`src/rtl/mem_port_arbiter_if.sv`:
```
// Bus bundle for mem_port_arbiter: instruction port, data port and the shared 16-bit RAM.
// The arbiter uses the slave modport; the core/RAM side uses master.
interface mem_port_arbiter_if #(
    parameter int unsigned RAM_AW = 14
);
    logic              i_req;
    logic [31:0]       i_addr;
    logic              i_done;
    logic [31:0]       i_rdata;

    logic              d_req;
    logic              d_we;
    logic [31:0]       d_addr;
    logic [31:0]       d_wdata;
    logic              d_done;
    logic [31:0]       d_rdata;

    logic [RAM_AW-1:0] ram_addr;
    logic              ram_we;
    logic [15:0]       ram_wdata;
    logic [15:0]       ram_rdata;

    modport slave (
        input  i_req, i_addr,
        output i_done, i_rdata,
        input  d_req, d_we, d_addr, d_wdata,
        output d_done, d_rdata,
        output ram_addr, ram_we, ram_wdata,
        input  ram_rdata
    );

    modport master (
        output i_req, i_addr,
        input  i_done, i_rdata,
        output d_req, d_we, d_addr, d_wdata,
        input  d_done, d_rdata,
        input  ram_addr, ram_we, ram_wdata,
        output ram_rdata
    );
endinterface

```
`src/rtl/mem_port_arbiter.sv`:
```
// Shares one 16-bit synchronous-read RAM between the I-fetch and D-cache ports, two beats per word.
// Define MEM_ARB_RR_EN for round-robin on contention; default is fixed D-over-I priority.
module mem_port_arbiter #(
    parameter int unsigned RAM_AW = 14
) (
    input logic              clk,
    input logic              reset_n,
    mem_port_arbiter_if.slave bus
);

    localparam int unsigned BaseW = RAM_AW - 1;

    typedef enum logic [2:0] {
        StIdle,
        StBeat0,
        StBeat1,
        StCap,
        StResp
    } state_e;

    state_e            state_q, state_d;
    logic              owner_d_q;      // 1 = data port owns the current transfer
    logic              last_owner_d_q;
    logic              we_q;
    logic [BaseW-1:0]  base_q;
    logic [31:0]       wdata_q;
    logic [15:0]       lo_q;
    logic [31:0]       i_rdata_q;
    logic [31:0]       d_rdata_q;
    logic [RAM_AW-1:0] ram_addr_hold_q;

    logic grant_i, grant_d;

    // Address bits below the word and above the RAM are deliberately ignored.
    logic unused_addr_bits;
    assign unused_addr_bits = ^{bus.i_addr[31:RAM_AW+1], bus.i_addr[1:0],
                                bus.d_addr[31:RAM_AW+1], bus.d_addr[1:0]};

    always_comb begin
        grant_i = 1'b0;
        grant_d = 1'b0;
`ifdef MEM_ARB_RR_EN
        if (bus.i_req && bus.d_req) begin
            if (last_owner_d_q) begin
                grant_i = 1'b1;
            end else begin
                grant_d = 1'b1;
            end
        end else begin
            grant_i = bus.i_req;
            grant_d = bus.d_req;
        end
`else
        grant_d = bus.d_req;
        grant_i = bus.i_req && !bus.d_req;
`endif
    end

    always_ff @(posedge clk or negedge reset_n) begin
        if (!reset_n) begin
            state_q <= StIdle;
        end else begin
            state_q <= state_d;
        end
    end

    always_comb begin
        state_d = state_q;
        unique case (state_q)
            StIdle: begin
                if (grant_i || grant_d) begin
                    state_d = StBeat0;
                end
            end
            StBeat0: state_d = StBeat1;
            StBeat1: state_d = StCap;
            StCap:   state_d = StResp;
            StResp:  state_d = StIdle;
            default: state_d = StIdle;
        endcase
    end

    always_ff @(posedge clk or negedge reset_n) begin
        if (!reset_n) begin
            owner_d_q       <= 1'b0;
            last_owner_d_q  <= 1'b1;
            we_q            <= 1'b0;
            base_q          <= '0;
            wdata_q         <= '0;
            lo_q            <= '0;
            i_rdata_q       <= '0;
            d_rdata_q       <= '0;
            ram_addr_hold_q <= '0;
        end else begin
            unique case (state_q)
                StIdle: begin
                    if (grant_i || grant_d) begin
                        owner_d_q <= grant_d;
                        we_q      <= grant_d && bus.d_we;
                        base_q    <= grant_d ? bus.d_addr[RAM_AW:2] : bus.i_addr[RAM_AW:2];
                        wdata_q   <= grant_d ? bus.d_wdata : 32'h0;
                    end
                end
                StBeat1: begin
                    ram_addr_hold_q <= {base_q, 1'b1};
                    if (!we_q) begin
                        lo_q <= bus.ram_rdata;
                    end
                end
                StCap: begin
                    // Commit the whole word at once so the owner never sees a torn value.
                    if (!we_q) begin
                        if (owner_d_q) begin
                            d_rdata_q <= {bus.ram_rdata, lo_q};
                        end else begin
                            i_rdata_q <= {bus.ram_rdata, lo_q};
                        end
                    end
                end
                StResp: begin
                    last_owner_d_q <= owner_d_q;
                end
                default: ;
            endcase
        end
    end

    always_comb begin
        bus.ram_addr  = ram_addr_hold_q;
        bus.ram_we    = 1'b0;
        bus.ram_wdata = 16'h0;
        bus.i_done    = 1'b0;
        bus.d_done    = 1'b0;
        unique case (state_q)
            StBeat0: begin
                bus.ram_addr  = {base_q, 1'b0};
                bus.ram_we    = we_q;
                bus.ram_wdata = wdata_q[15:0];
            end
            StBeat1: begin
                bus.ram_addr  = {base_q, 1'b1};
                bus.ram_we    = we_q;
                bus.ram_wdata = wdata_q[31:16];
            end
            StResp: begin
                bus.i_done = !owner_d_q;
                bus.d_done = owner_d_q;
            end
            default: ;
        endcase
    end

    assign bus.i_rdata = i_rdata_q;
    assign bus.d_rdata = d_rdata_q;

endmodule

```
`src/flat_wrapper.sv`:
```
// flat-port wrapper written by rule: the top's interface ports become plain ports
module mem_port_arbiter_flat 
#(
    parameter int unsigned RAM_AW = 14
)
  (clk, reset_n, bus_i_req, bus_i_addr, bus_i_done, bus_i_rdata, bus_d_req, bus_d_we, bus_d_addr, bus_d_wdata, bus_d_done, bus_d_rdata, bus_ram_addr, bus_ram_we, bus_ram_wdata, bus_ram_rdata);
  mem_port_arbiter_if #(.RAM_AW(RAM_AW)) bus_i ();
  input logic clk;
  input logic reset_n;
  input wire logic [$bits(bus_i.i_req)-1:0] bus_i_req;
  input wire logic [$bits(bus_i.i_addr)-1:0] bus_i_addr;
  output wire logic [$bits(bus_i.i_done)-1:0] bus_i_done;
  output wire logic [$bits(bus_i.i_rdata)-1:0] bus_i_rdata;
  input wire logic [$bits(bus_i.d_req)-1:0] bus_d_req;
  input wire logic [$bits(bus_i.d_we)-1:0] bus_d_we;
  input wire logic [$bits(bus_i.d_addr)-1:0] bus_d_addr;
  input wire logic [$bits(bus_i.d_wdata)-1:0] bus_d_wdata;
  output wire logic [$bits(bus_i.d_done)-1:0] bus_d_done;
  output wire logic [$bits(bus_i.d_rdata)-1:0] bus_d_rdata;
  output wire logic [$bits(bus_i.ram_addr)-1:0] bus_ram_addr;
  output wire logic [$bits(bus_i.ram_we)-1:0] bus_ram_we;
  output wire logic [$bits(bus_i.ram_wdata)-1:0] bus_ram_wdata;
  input wire logic [$bits(bus_i.ram_rdata)-1:0] bus_ram_rdata;
  assign bus_i.i_req = bus_i_req;
  assign bus_i.i_addr = bus_i_addr;
  assign bus_i_done = bus_i.i_done;
  assign bus_i_rdata = bus_i.i_rdata;
  assign bus_i.d_req = bus_d_req;
  assign bus_i.d_we = bus_d_we;
  assign bus_i.d_addr = bus_d_addr;
  assign bus_i.d_wdata = bus_d_wdata;
  assign bus_d_done = bus_i.d_done;
  assign bus_d_rdata = bus_i.d_rdata;
  assign bus_ram_addr = bus_i.ram_addr;
  assign bus_ram_we = bus_i.ram_we;
  assign bus_ram_wdata = bus_i.ram_wdata;
  assign bus_i.ram_rdata = bus_ram_rdata;
  mem_port_arbiter #(.RAM_AW(RAM_AW)) u_core (.clk(clk), .reset_n(reset_n), .bus(bus_i));
endmodule
```
`config.mk`:
```
export PLATFORM = asap7
export DESIGN_NAME = mem_port_arbiter_flat
export DESIGN_NICKNAME = d
export VERILOG_FILES = /design/src/rtl/mem_port_arbiter_if.sv /design/src/rtl/mem_port_arbiter.sv /design/src/flat_wrapper.sv
export SDC_FILE = /design/constraint.sdc
export NUM_CORES = 1
export LEC_CHECK = 0
export ABC_AREA = 0
export BUFFER_PORTS_ARGS = -buffer_cell BUFx2_ASAP7_75t_R
export CORE_UTILIZATION = 54
export CORNER = WC
export CTS_CLUSTER_DIAMETER = 10
export DETAILED_ROUTE_END_ITERATION = 10
export GPL_TIMING_DRIVEN = 0
export PLACE_DENSITY = 0.82
export SKIP_LAST_GASP = 1
export SLEW_MARGIN = 10
export SYNTH_ARGS = -nofsm -noshare
export SYNTH_HDL_FRONTEND = slang
export SYNTH_SLANG_ARGS = --single-unit
```
`constraint.sdc`:
```
# times in ps, capacitances in fF
create_clock -name clk -period 530 [get_ports clk]
set_input_delay 106 -clock clk [delete_from_list [all_inputs] [get_ports clk]]
set_output_delay 106 -clock clk [all_outputs]
set_load 1 [all_outputs]
```
# ---- After elaboration in Yosys (flattened, before gate mapping)
# Cells that the tools add are included.
# W data, S select, Z words.
dict set report op_classes {
  n_mux 9
  bitwise 2
  eq_ne 5
  reduce_logical 11
}
# cell count
set op_table {}
lappend op_table {{$mux W32} 1}
lappend op_table {{$pmux W16 S2} 1}
lappend op_table {{$pmux W14 S2} 1}
lappend op_table {{$mux W13} 1}
lappend op_table {{$pmux W3 S4} 1}
lappend op_table {{$eq A3 B2 Y1 const B} 2}
lappend op_table {{$reduce_and A3 Y1} 2}
lappend op_table {{$reduce_and A2 Y1} 2}
lappend op_table {{$eq A3 B1 Y1 const B} 1}
lappend op_table {{$eq A3 B3 Y1 const B} 1}
lappend op_table {{$logic_not A3 Y1} 1}
lappend op_table {{$mux W1} 3}
lappend op_table {{$mux W3} 1}
lappend op_table {{$logic_and A1 B1 Y1} 2}
lappend op_table {{$logic_not A1 Y1} 2}
lappend op_table {{$ne A2 B1 Y1 const B} 1}
lappend op_table {{$not A1 Y1} 2}
lappend op_table {{$reduce_or A2 Y1} 1}
lappend op_table {{$logic_or A1 B1 Y1} 1}
dict set report totals {
  word_cells 36
  ff_bits 144
}

# ---- Logic depth before layout (Yosys ltp)
# Gate-level depths: netlist of the first run.
dict set report logic_depth {
  depth_word 5
  ltp_mapped 8
  depth_no_buf 4
}

# ---- Worst setup path before layout of the first run
# No wires, ideal clock.
dict set report synth_timing {
  path_type {register -> output}
  startpoint {register u_core.state_q[2]}
  endpoint {output bus_ram_wdata[10]}
  arrival_ps 343.9
  setup_slack_ps 80.1
  n_path_buf 3
  stages_incl_launch_ff 7
  path_cell_list {DFFASRHQNx1 -> BUFx3 -> NAND2x1 -> OR2x2 -> BUFx4f -> BUFx3 -> OAI22x1}
}
dict set report synth_between {
  elab_chain_len 2
}
# element line_no
set synth_lines {}
lappend synth_lines {{from (decl)} mem_port_arbiter.sv:21} ;# state_e state_q, state_d;
lappend synth_lines {{from (signal assigned)} mem_port_arbiter.sv:61} ;# state_q <= StIdle;
lappend synth_lines {{from (signal assigned)} mem_port_arbiter.sv:63} ;# state_q <= state_d;
lappend synth_lines {{$eq A3 B2 Y1 / $eq A3 B1 Y1 (equally long branches)} mem_port_arbiter.sv:134} ;# unique case (state_q)
lappend synth_lines {{$pmux W16 S2 (*)} mem_port_arbiter.sv:134}
lappend synth_lines {{to (decl)} flat_wrapper.sv:22} ;# output wire logic [$bits(bus_i.ram_wdata)-1:0] bus_ram_wdata;
# Every way passes the cells marked *; elsewhere a longest branch is shown, timed or not.

# ---- Worst setup path after layout of the first run
dict set report layout_timing {
  startpoint {register u_core.state_q[0]}
  endpoint {output bus_ram_wdata[13]}
}
# The elaborated chain is that of the path after synthesis.

==> results of run 1 <==
[worst min-delay path by stage]
| stage | slack [ps] | to | startpoint |
|---|---|---|---|
| after floorplan | 74 | u_core.ram_addr_hold_q[0] | u_core.ram_addr_hold_q[0] |
| after global placement | 77 | u_core.ram_addr_hold_q[0] | u_core.ram_addr_hold_q[0] |
| after detailed placement | 77 | u_core.ram_addr_hold_q[0] | u_core.ram_addr_hold_q[0] |
| after CTS | 9 | u_core.bus.d_rdata[2] | reset_n |
| after global routing | 3 | u_core.bus.i_rdata[19] | reset_n |
| final | 11 | u_core.bus.i_rdata[20] | reset_n |
[cells by family after synthesis]
kind of cell / share of synthesized area
flops: 0.551
xor+xnor: 0.00162
simple gates: 0.124
compound gates: 0.203
buf+inv: 0.120
other cells: 0.000442
[layer usage]
layer	GRT usage	share of wire
M4	0.0424	0.13
M2	0.230	0.33
M6	0	0
M5	0.0326	0.044
M3	0.207	0.49
M7	0	0
[worst max-delay path, delay by kind of cell, from the launching register on]
family,cells,cell delay (ps)
AO/OA/AOI/OAI,1,21
flip-flops,1,100
AND/OR/NAND/NOR,2,53
buffers and inverters,5,160
[synth_stat cells, types with 2 or more instances]
cell type and instances:
DFFASRHQNx1 144, INVx1 114, AO21x1 48, NAND2x1 48, AND2x2 46, AOI21x1 39, BUFx2 36, AO32x1 33
BUFx3 33, OA21x2 33, AND3x1 17, NOR2x1 17, OAI22x1 16, OA211x2 13, BUFx6f 5, AND4x1 3
AND5x1 2, BUFx12f 2, OR3x1 2, OR5x1 2
[layout make-up]
class                   count  area, sq um
inverters                 115         5.06
plain buffers              77         7.49
repair buffers            202         16.8
clock inverters            11         1.02
fillers                   862         48.1
clock buffers              21         3.76
well taps                  98         2.86
multi-input cells         323         32.7
flip-flops and latches    144         54.6
tie cells                 144         6.30
[what timing repair did]
action | CTS | global route
pin swaps | 5 | 3
endpoints found under the hold margin | 28 | 0
hold buffers | 1 | 0
gates cloned | 2 | 0
endpoints found under the setup margin | 31 | 31
resized for setup | 52 | 11
setup buffers | 16 | 7
[cells in the final DEF (no fill, tap or decap), types with 2 or more instances in the layout]
| cell | Yosys | final |
|---|---|---|
| AND2x2 | 46 | 45 |
| AND3x1 | 17 | 17 |
| AND4x1 | 3 | 3 |
| AND5x1 | 2 | 2 |
| AO21x1 | 48 | 48 |
| AO32x1 | 33 | 33 |
| AOI21x1 | 39 | 39 |
| BUFx10 | 0 | 16 |
| BUFx12f | 2 | 4 |
| BUFx2 | 36 | 190 |
| BUFx24 | 0 | 2 |
| BUFx3 | 33 | 66 |
| BUFx6f | 5 | 18 |
| BUFx8 | 0 | 2 |
| DFFASRHQNx1 | 144 | 144 |
| INVx1 | 114 | 113 |
| INVx2 | 1 | 2 |
| INVx3 | 0 | 2 |
| INVx4 | 0 | 5 |
| INVx5 | 0 | 2 |
| INVx6 | 0 | 2 |
| NAND2x1 | 48 | 45 |
| NAND2x2 | 0 | 3 |
| NOR2x1 | 17 | 17 |
| OA211x2 | 13 | 13 |
| OA21x2 | 33 | 33 |
| OAI22x1 | 16 | 16 |
| OR3x1 | 2 | 2 |
| OR5x1 | 2 | 2 |
| TIEHIx1 | 1 | 144 |
[power breakdown]
part | internal (W) | leakage, nW | switching [W] | total [W]
sequential | 0.000424 | 343 | 0.0000739 | 0.000498
clock | 0.000122 | 92.6 | 0.000101 | 0.000223
combinational | 0.000395 | 899 | 0.000321 | 0.000718
[metrics by stage]
| stage | std cells | util | setup WS, ps | hold WS, ps | cell area [sq um] |
|---|---|---|---|---|---|
| after floorplan | 803 | - | 80.1 | 74.1 | 105 |
| after CTS | 1128 | 0.726 | -34.6 | 9.10 | 130 |
| after global placement | 1075 | 0.676 | -12.7 | 77.0 | 121 |
| final | 1135 | 0.731 | -35.1 | 10.9 | 131 |
| after detailed placement | 1077 | 0.682 | 13.8 | 77.4 | 122 |
| after global routing | 1135 | 0.731 | -50.4 | 2.89 | 131 |
[flip-flops by register name, indices dropped and copies added, names as in the netlist]
name,count
u_core.bus.d_rdata,32
u_core.bus.i_rdata,32
u_core.wdata_q,32
u_core.lo_q,16
u_core.ram_addr_hold_q,14
u_core.base_q,13
u_core.state_q,3
u_core.owner_d_q,1
u_core.we_q,1
==> results.cfg, run 1 <==
[clocking]
cts_max_path_buffers = 2
cts_made_buffers = 17
cts_tree = built
clkTransAtPathRegs_ps = 22
cts_root_buf = BUFx4
numClockSinks = 144
htreeDepth = 4
clock_latency_ps = 123

[critical_path]
crit_top_cell = BUFx6f
worst_path_largest_cell_delay_ps = 100
critPathArrivalTime_ps = 459
crit_slowest_cell = DFFASRHQNx1
r2r_start = u_core.state_q[0]
crit_path_start_kind = register
critPathLaunch = u_core.state_q[0]
rrSetupSlack_ps = 84
worstPathMaxFanout = 8
path_class = reg2out
reg2reg_to = u_core.bus.i_rdata[8]
worst-endpoint-required_ps = 424
r2r_cells = 7
crit_chain = BUFx6f -> BUFx6f -> NAND2x2 -> OR2x2 -> BUFx6f -> BUFx12f -> OAI22x1 -> BUFx3
crit_end = bus_ram_wdata[13]
cp-end-kind = output pin

[grt]
gr-usage-all-layers = 0.104
grt_pass1_wl_um = 3250
grt_start_max_net_pins = 61
grt_pass1_vias = 6689
overflow = 0

[sta]
max_freq_mhz = 1770
rsz0062_at_grt = true
slew-limit-headroom = 0.558
fin_skew_ps = 8.34
tightest_slew_ps = 141
finalSetupViolCount = 31
min_period_ps = 565
fin_crit_sh = 1.07
maxSlewViolCount = 0
hold_viol = 0
tns_ps = -898
setup_ws_ps = -35.1

[cells_and_area]
fin_nets = 1141
layout-drive-gt1-share = 0.395
syn2layout_area_growth_pct = 31.8
diodes = 0

[worst_hold_path]
hold_class = in2async

[drt]
routed_wl_um = 2020
drc = 0
m4_length_um = 260
dr.first_iter.drc_count = 162
wl_per_cell_um = 1.78
wl_m3_um = 995
ant_nets = 0
detail_route.vias_per_cell = 6.23
wl_m2_um = 677
vias = 7073
firstDrtPassIters = 4

[logic_synthesis]
seq_area_frac_synth = 0.551
yosys.area.top_type = DFFASRHQNx1
syn_inst = 660
synth_area_sq_um = 99.0
synthDominantCellAreaShare = 0.551
synth_area_leaders = DFFASRHQNx1 55%, INVx1 5.0%, AOI21x1 4.6%
synth-seq-cells = 144
async_reset_ff_frac = 1.00
synth_area_per_cell_sq_um = 0.150
yosysWarnings = 1
yosys.cell_types.count = 27
synth_ff_type = DFFASRHQNx1

[power]
power.density_mw_per_mm2 = 11000
vdd_drop_max_uv = 3610
p_leak_nw = 1330
power_w = 0.00144

[run_status]
outcome = finished, violations left
violations = negative setup slack

[placement]
hpwl_um = 1530
port-buffer-count = 174
gp_congestion = 0.564

[die]
die-height_um = 15.5
fp.dieW_um = 15.5
die-area_sq_um = 241
rows = 49
coreArea_sq_um = 179
io_pins = 214
start_util = 0.554

[job]
max-cap-violations = 0
Power figures use the tool's default switching activity.
==> run 2: changes to the inputs <==
- ABC_CLOCK_PERIOD_IN_PS: not set -> 530
- CORE_UTILIZATION: 54 -> 35
- PLACE_DENSITY: 0.82 -> not set
==> run 2 against run 1 <==
Critical path depth shrank 2. Largest power group unchanged. The flow still finishes with violations (negative setup slack). Hold slack improved by 3.6 ps. Die area up 47%. Routed wire length is 10% higher. Largest cell class unchanged.
==> results.cfg, run 2 (synthesis gave the netlist of run 1 again) <==
[drt]
vias = 7072
m4_length_um = 197
detail_route.vias_per_cell = 6.11
firstDrtPassIters = 3
drc = 0
ant_nets = 0
top_layer_used = M5
wl_m2_um = 896
wl_per_cell_um = 1.93
dr.first_iter.drc_count = 108
routed_wl_um = 2230
wl_m3_um = 1050

[die]
start_util = 0.359
fp.dieW_um = 18.8
coreArea_sq_um = 276
die-area_sq_um = 354
die-height_um = 18.8
io_pins = 214
rows = 61

[clocking]
cts_root_buf = BUFx4
cts_max_path_buffers = 2
numClockSinks = 144
cts_made_buffers = 17
htreeDepth = 4
clkTransAtPathRegs_ps = 25
cts_tree = built
clock_latency_ps = 124

[critical_path]
worstPathMaxFanout = 5
worst-endpoint-required_ps = 424
crit_path_start_kind = register
critPathArrivalTime_ps = 459
cp-end-kind = output pin
path_class = reg2out

[cells_and_area]
post-route-util = 0.478
register_area_sq_um = 54.6
fill_cells = 1483
multi_input_area_sq_um = 32.6
syn2layout_area_growth_pct = 33.2
layout-drive-gt1-share = 0.395
final_area_sq_um = 132
diodes = 0
final_common_cell = BUFx2
fin_nets = 1140
final_cell_mix = 189 x BUFx2, 144 x DFFASRHQNx1, 144 x TIEHIx1

[power]
vdd_drop_max_uv = 3030
power.density_mw_per_mm2 = 11000
power_w = 0.00146
p_leak_nw = 1350

[sta]
rsz0062_at_grt = true
fin_crit_sh = 1.07
tightest_slew_ps = 124
setup_ws_ps = -35.3
maxSlewViolCount = 0
max_freq_mhz = 1770
fin_skew_ps = 8.59
slew-limit-headroom = 0.612
finalSetupViolCount = 31
hold_viol = 0
min_period_ps = 565

[job]
max-cap-violations = 0

[placement]
gp_congestion = 0.537
pre_cts_slack_ps = 11.1
port-buffer-count = 174
placed_area_sq_um = 122
hpwl_um = 1650

[worst_hold_path]
hold_class = in2reg

[grt]
overflow = 0
grt_start_max_net_pins = 65
grt_pass1_wl_um = 3520
grt_pass1_vias = 6619
gr-usage-all-layers = 0.0780

[run_status]
violations = negative setup slack
outcome = finished, violations left
run 2: changes by cell type in the layout (fill, tap and decap cells not counted), moves of 2 or more:
cell / previous run / this run
INVx2: 2 / 0
BUFx10: 16 / 18
BUFx3: 66 / 64
BUFx12f: 4 / 6
INVx3: 2 / 5
run 2: path summary, 6_finish.rpt:
kind | startpoint | to | slack (ps) | cells past startpoint
max reg2reg | u_core.state_q[0] | u_core.bus.d_rdata[7] | 79 | 7
max | u_core.state_q[0] | bus_ram_addr[4] | -35 | 6
min in group asynchronous | reset_n | u_core.wdata_q[2] | 28 | 3
min | bus_ram_rdata[14] | u_core.lo_q[14] | 14 | 2
max in group asynchronous | reset_n | u_core.bus.i_rdata[22] | 377 | 4
min reg2reg | u_core.ram_addr_hold_q[7] | u_core.ram_addr_hold_q[7] | 87 | 1
run 2: metrics by stage:
step | std cells | hold slack [ps] | TNS [ps]
2_1_floorplan | 803 | 74.1 | 0
6_report | 1158 | 14.5 | -894
3_5_place_dp | 1101 | 76.3 | 0
4_1_cts | 1154 | 1.25 | -1084
5_1_grt | 1158 | 6.57 | -1480
3_3_place_gp | 1099 | 76.7 | -4214
run 2: final cells by class:
cell class | count | share of cell area
sequential | 144 | 0.414
multi-input combinational | 323 | 0.247
timing repair buffer | 201 | 0.127
buffer | 77 | 0.0577
tie | 144 | 0.0478
inverter | 115 | 0.0386
clock buffer | 22 | 0.0318
tap | 122 | 0.0270
clock inverter | 10 | 0.00840
run 2: what timing repair did:
action | in CTS | in global routing
hold buffers | 1 | 1
pin swaps | 4 | 5
hold endpoints to repair | 20 | 18
setup endpoints to repair | 31 | 31
resized for setup | 47 | 20
gates cloned | 1 | 1
setup buffers | 19 | 2
run 2: routing by layer:
layer / vias to the layer above / global-route usage
M2: 3874 / 0.179
M7: - / 0
M4: 101 / 0.0317
M6: 0 / 0
M5: 0 / 0.0272
M3: 400 / 0.147
M1: 2697 / -
run 2: report_power, final:
| group | total (W) | internal (W) | switching (W) |
|---|---|---|---|
| Combinational | 0.000720 | 0.000396 | 0.000323 |
| Clock | 0.000239 | 0.000135 | 0.000104 |
| Sequential | 0.000497 | 0.000423 | 0.0000728 |
run 2: worst max-delay path, cell delays in order (launching register included):
cell and delay (ps):
DFFASRHQNx1 100, BUFx6f 39, XOR2x2 68, BUFx6f 36, AND3x1 40, AOI21x1 19
BUFx3 33
==> run 3: changes to the inputs <==
- ABC_AREA: 0 -> 1
==> run 3 against run 2 <==
The flow still finishes with violations (negative setup slack). First-iteration DRC count up 14%. Register-to-register slack better by 18 ps. Die area up 18%. Sequential share of layout area down 5.5 points. Worst setup slack worse by 20 ps. Sequential cell count unchanged. Final cell count up 14%. Clock-buffer cell count down 1. Largest cell class unchanged. Largest power group unchanged.
==> results.cfg, run 3 <==
[run_status]
outcome = finished, violations left
violations = negative setup slack

[clocking]
cts_tree = built
clkTransAtPathRegs_ps = 23
numClockSinks = 144
htreeDepth = 4
cts_max_path_buffers = 2
clock_latency_ps = 125
cts_root_buf = BUFx4
cts_made_buffers = 17

[drt]
ant_nets = 0
drc = 0
dr.first_iter.drc_count = 123
vias = 7992
wl_per_cell_um = 1.98
detail_route.vias_per_cell = 6.03
routed_wl_um = 2620
firstDrtPassIters = 4

[grt]
grt_pass1_vias = 7635
gr-usage-all-layers = 0.0797
grt_pass1_wl_um = 4110
grt_start_max_net_pins = 63
overflow = 0

[worst_hold_path]
hold_class = in2reg
worstHoldPathCells = 3
worstHoldStart = bus_d_wdata[28]
hold_path_end = u_core.wdata_q[28]

[sta]
tns_ps = -1304
setup_ws_ps = -55.3
maxSlewViolCount = 0
fin_crit_sh = 1.10
tightest_slew_ps = 132
hold_viol = 0
slew-limit-headroom = 0.587
min_period_ps = 585
fin_skew_ps = 7.60
finalSetupViolCount = 31
max_freq_mhz = 1710
rsz0062_at_grt = true

[logic_synthesis]
yosys.area.top_type = DFFASRHQNx1
synth_ff_type = DFFASRHQNx1
async_reset_ff_frac = 1.00
yosysWarnings = 1
synthTopCellsByCount = 178 x INVx1, 144 x DFFASRHQNx1, 123 x OAI21x1
syn_inst = 806
synth_most_common_cell = INVx1
yosys.cell_types.count = 23
seq_area_frac_synth = 0.459
synth_area_sq_um = 119
synth_area_leaders = DFFASRHQNx1 46%, OAI21x1 12%, NAND3x1 8.6%
synth-seq-cells = 144
synth_area_per_cell_sq_um = 0.147
synthDominantCellAreaShare = 0.459

[power]
p_leak_nw = 1410
power_w = 0.00160
power.density_mw_per_mm2 = 10500
vdd_drop_max_uv = 2450

[critical_path]
critPathArrivalTime_ps = 479
cp-end-kind = output pin
r2r_cells = 8
reg2reg_to = u_core.lo_q[3]
r2r_start = u_core.state_q[0]
worst-endpoint-required_ps = 424
rrSetupSlack_ps = 97
worstPathMaxFanout = 6
path_class = reg2out
crit_path_start_kind = register

[cells_and_area]
diodes = 0
final_cell_mix = 204 x BUFx2, 176 x INVx1, 144 x DFFASRHQNx1, 144 x TIEHIx1, 123 x OAI21x1
fill_cells = 1809
fin_nets = 1295
syn2layout_area_growth_pct = 28.0
layout-drive-gt1-share = 0.347
final_common_cell = BUFx2
final_area_sq_um = 152

[die]
start_util = 0.358
fp.dieW_um = 20.4
io_pins = 214
die-height_um = 20.4
rows = 67
die-area_sq_um = 417
coreArea_sq_um = 332

[job]
max-cap-violations = 0

[placement]
port-buffer-count = 175
gp_congestion = 0.566
placed_area_sq_um = 143
hpwl_um = 1960
run 3: changes by cell type after synthesis, sizes merged, moves of 16 or more:
cell	change
AND2	-33
NAND3	+64
INV	+64
AO32	-33
AND3	-16
OA21	-17
AO21	-35
OAI21	+122
BUF	-25
AOI21	-24
OAI22	-16
NAND2	+98
run 3: power by group:
| part | internal, W | switching, W |
|---|---|---|
| clock | 0.000128 | 0.000105 |
| combinational | 0.000377 | 0.000523 |
| sequential | 0.000419 | 0.0000496 |
| total | 0.000924 | 0.000678 |
run 3: worst max-delay path, cell delays in order, from the launching register on:
cell and delay (ps):
DFFASRHQNx1 93, BUFx12 47, INVx3 10, AND3x1 38, BUFx6f 30, NOR2x2 21, BUFx6f 45, NAND2x2 20
OAI21x1 17, BUFx3 31
run 3: stage by stage:
stage / setup slack [ps] / hold WS (ps) / util / instances
floorplan: 78.2 / 77.8 / - / 949
global placement: -56.6 / 85.8 / 0.427 / 1258
detailed placement: 8.17 / 85.2 / 0.430 / 1260
CTS: -61.9 / 0.415 / 0.453 / 1306
global route: -78.6 / 0.111 / 0.458 / 1325
finish: -55.3 / 6.91 / 0.458 / 1325
run 3: area by class of cell:
class | instances | area [sq um] | area share
flip-flops and latches | 144 | 54.6 | 0.359
multi-input cells | 430 | 51.9 | 0.341
repair buffers | 210 | 17.1 | 0.112
inverters | 179 | 7.96 | 0.0523
tie cells | 144 | 6.30 | 0.0414
plain buffers | 52 | 5.44 | 0.0358
clock buffers | 21 | 3.92 | 0.0258
well taps | 134 | 3.91 | 0.0257
clock inverters | 11 | 0.977 | 0.00642
run 3: worst max path at each step:
stage          cells after the start               from          endpoint
3_5_place_dp                       6  u_core.state_q[2]  bus_ram_addr[10]
5_1_grt                            8  u_core.state_q[0]  bus_ram_addr[10]
6_report                           9  u_core.state_q[0]   bus_ram_addr[6]
2_1_floorplan                      8  u_core.state_q[0]  bus_ram_addr[10]
4_1_cts                            9  u_core.state_q[0]  bus_ram_addr[13]
3_3_place_gp                       1            reset_n  u_core.base_q[6]
run 3: per-layer routing:
metal,routed length (um),GRT usage,vias to the layer above,share of wire
M2,1010,0.180,4438,0.38
M6,0,0,0,0
M4,237,0.0293,102,0.090
M1,-,-,3067,-
M3,1290,0.158,385,0.49
M5,89,0.0228,0,0.034
M7,0,0,-,0
run 3: cell families after synthesis:
group,after synthesis,share of synthesized area
flops,144,0.459
buf+inv,231,0.108
compound gates,183,0.176
simple gates,247,0.256
other cells,1,0.000368
run 3: timing repair:
| action | CTS | global route |
|---|---|---|
| pin swaps | 7 | 6 |
| gates resized for setup | 62 | 9 |
| setup buffers | 11 | 0 |
| cloned | 2 | 0 |
| endpoints found under the hold margin | 29 | 19 |
| hold buffers | 1 | 19 |
| setup endpoints to repair | 32 | 33 |
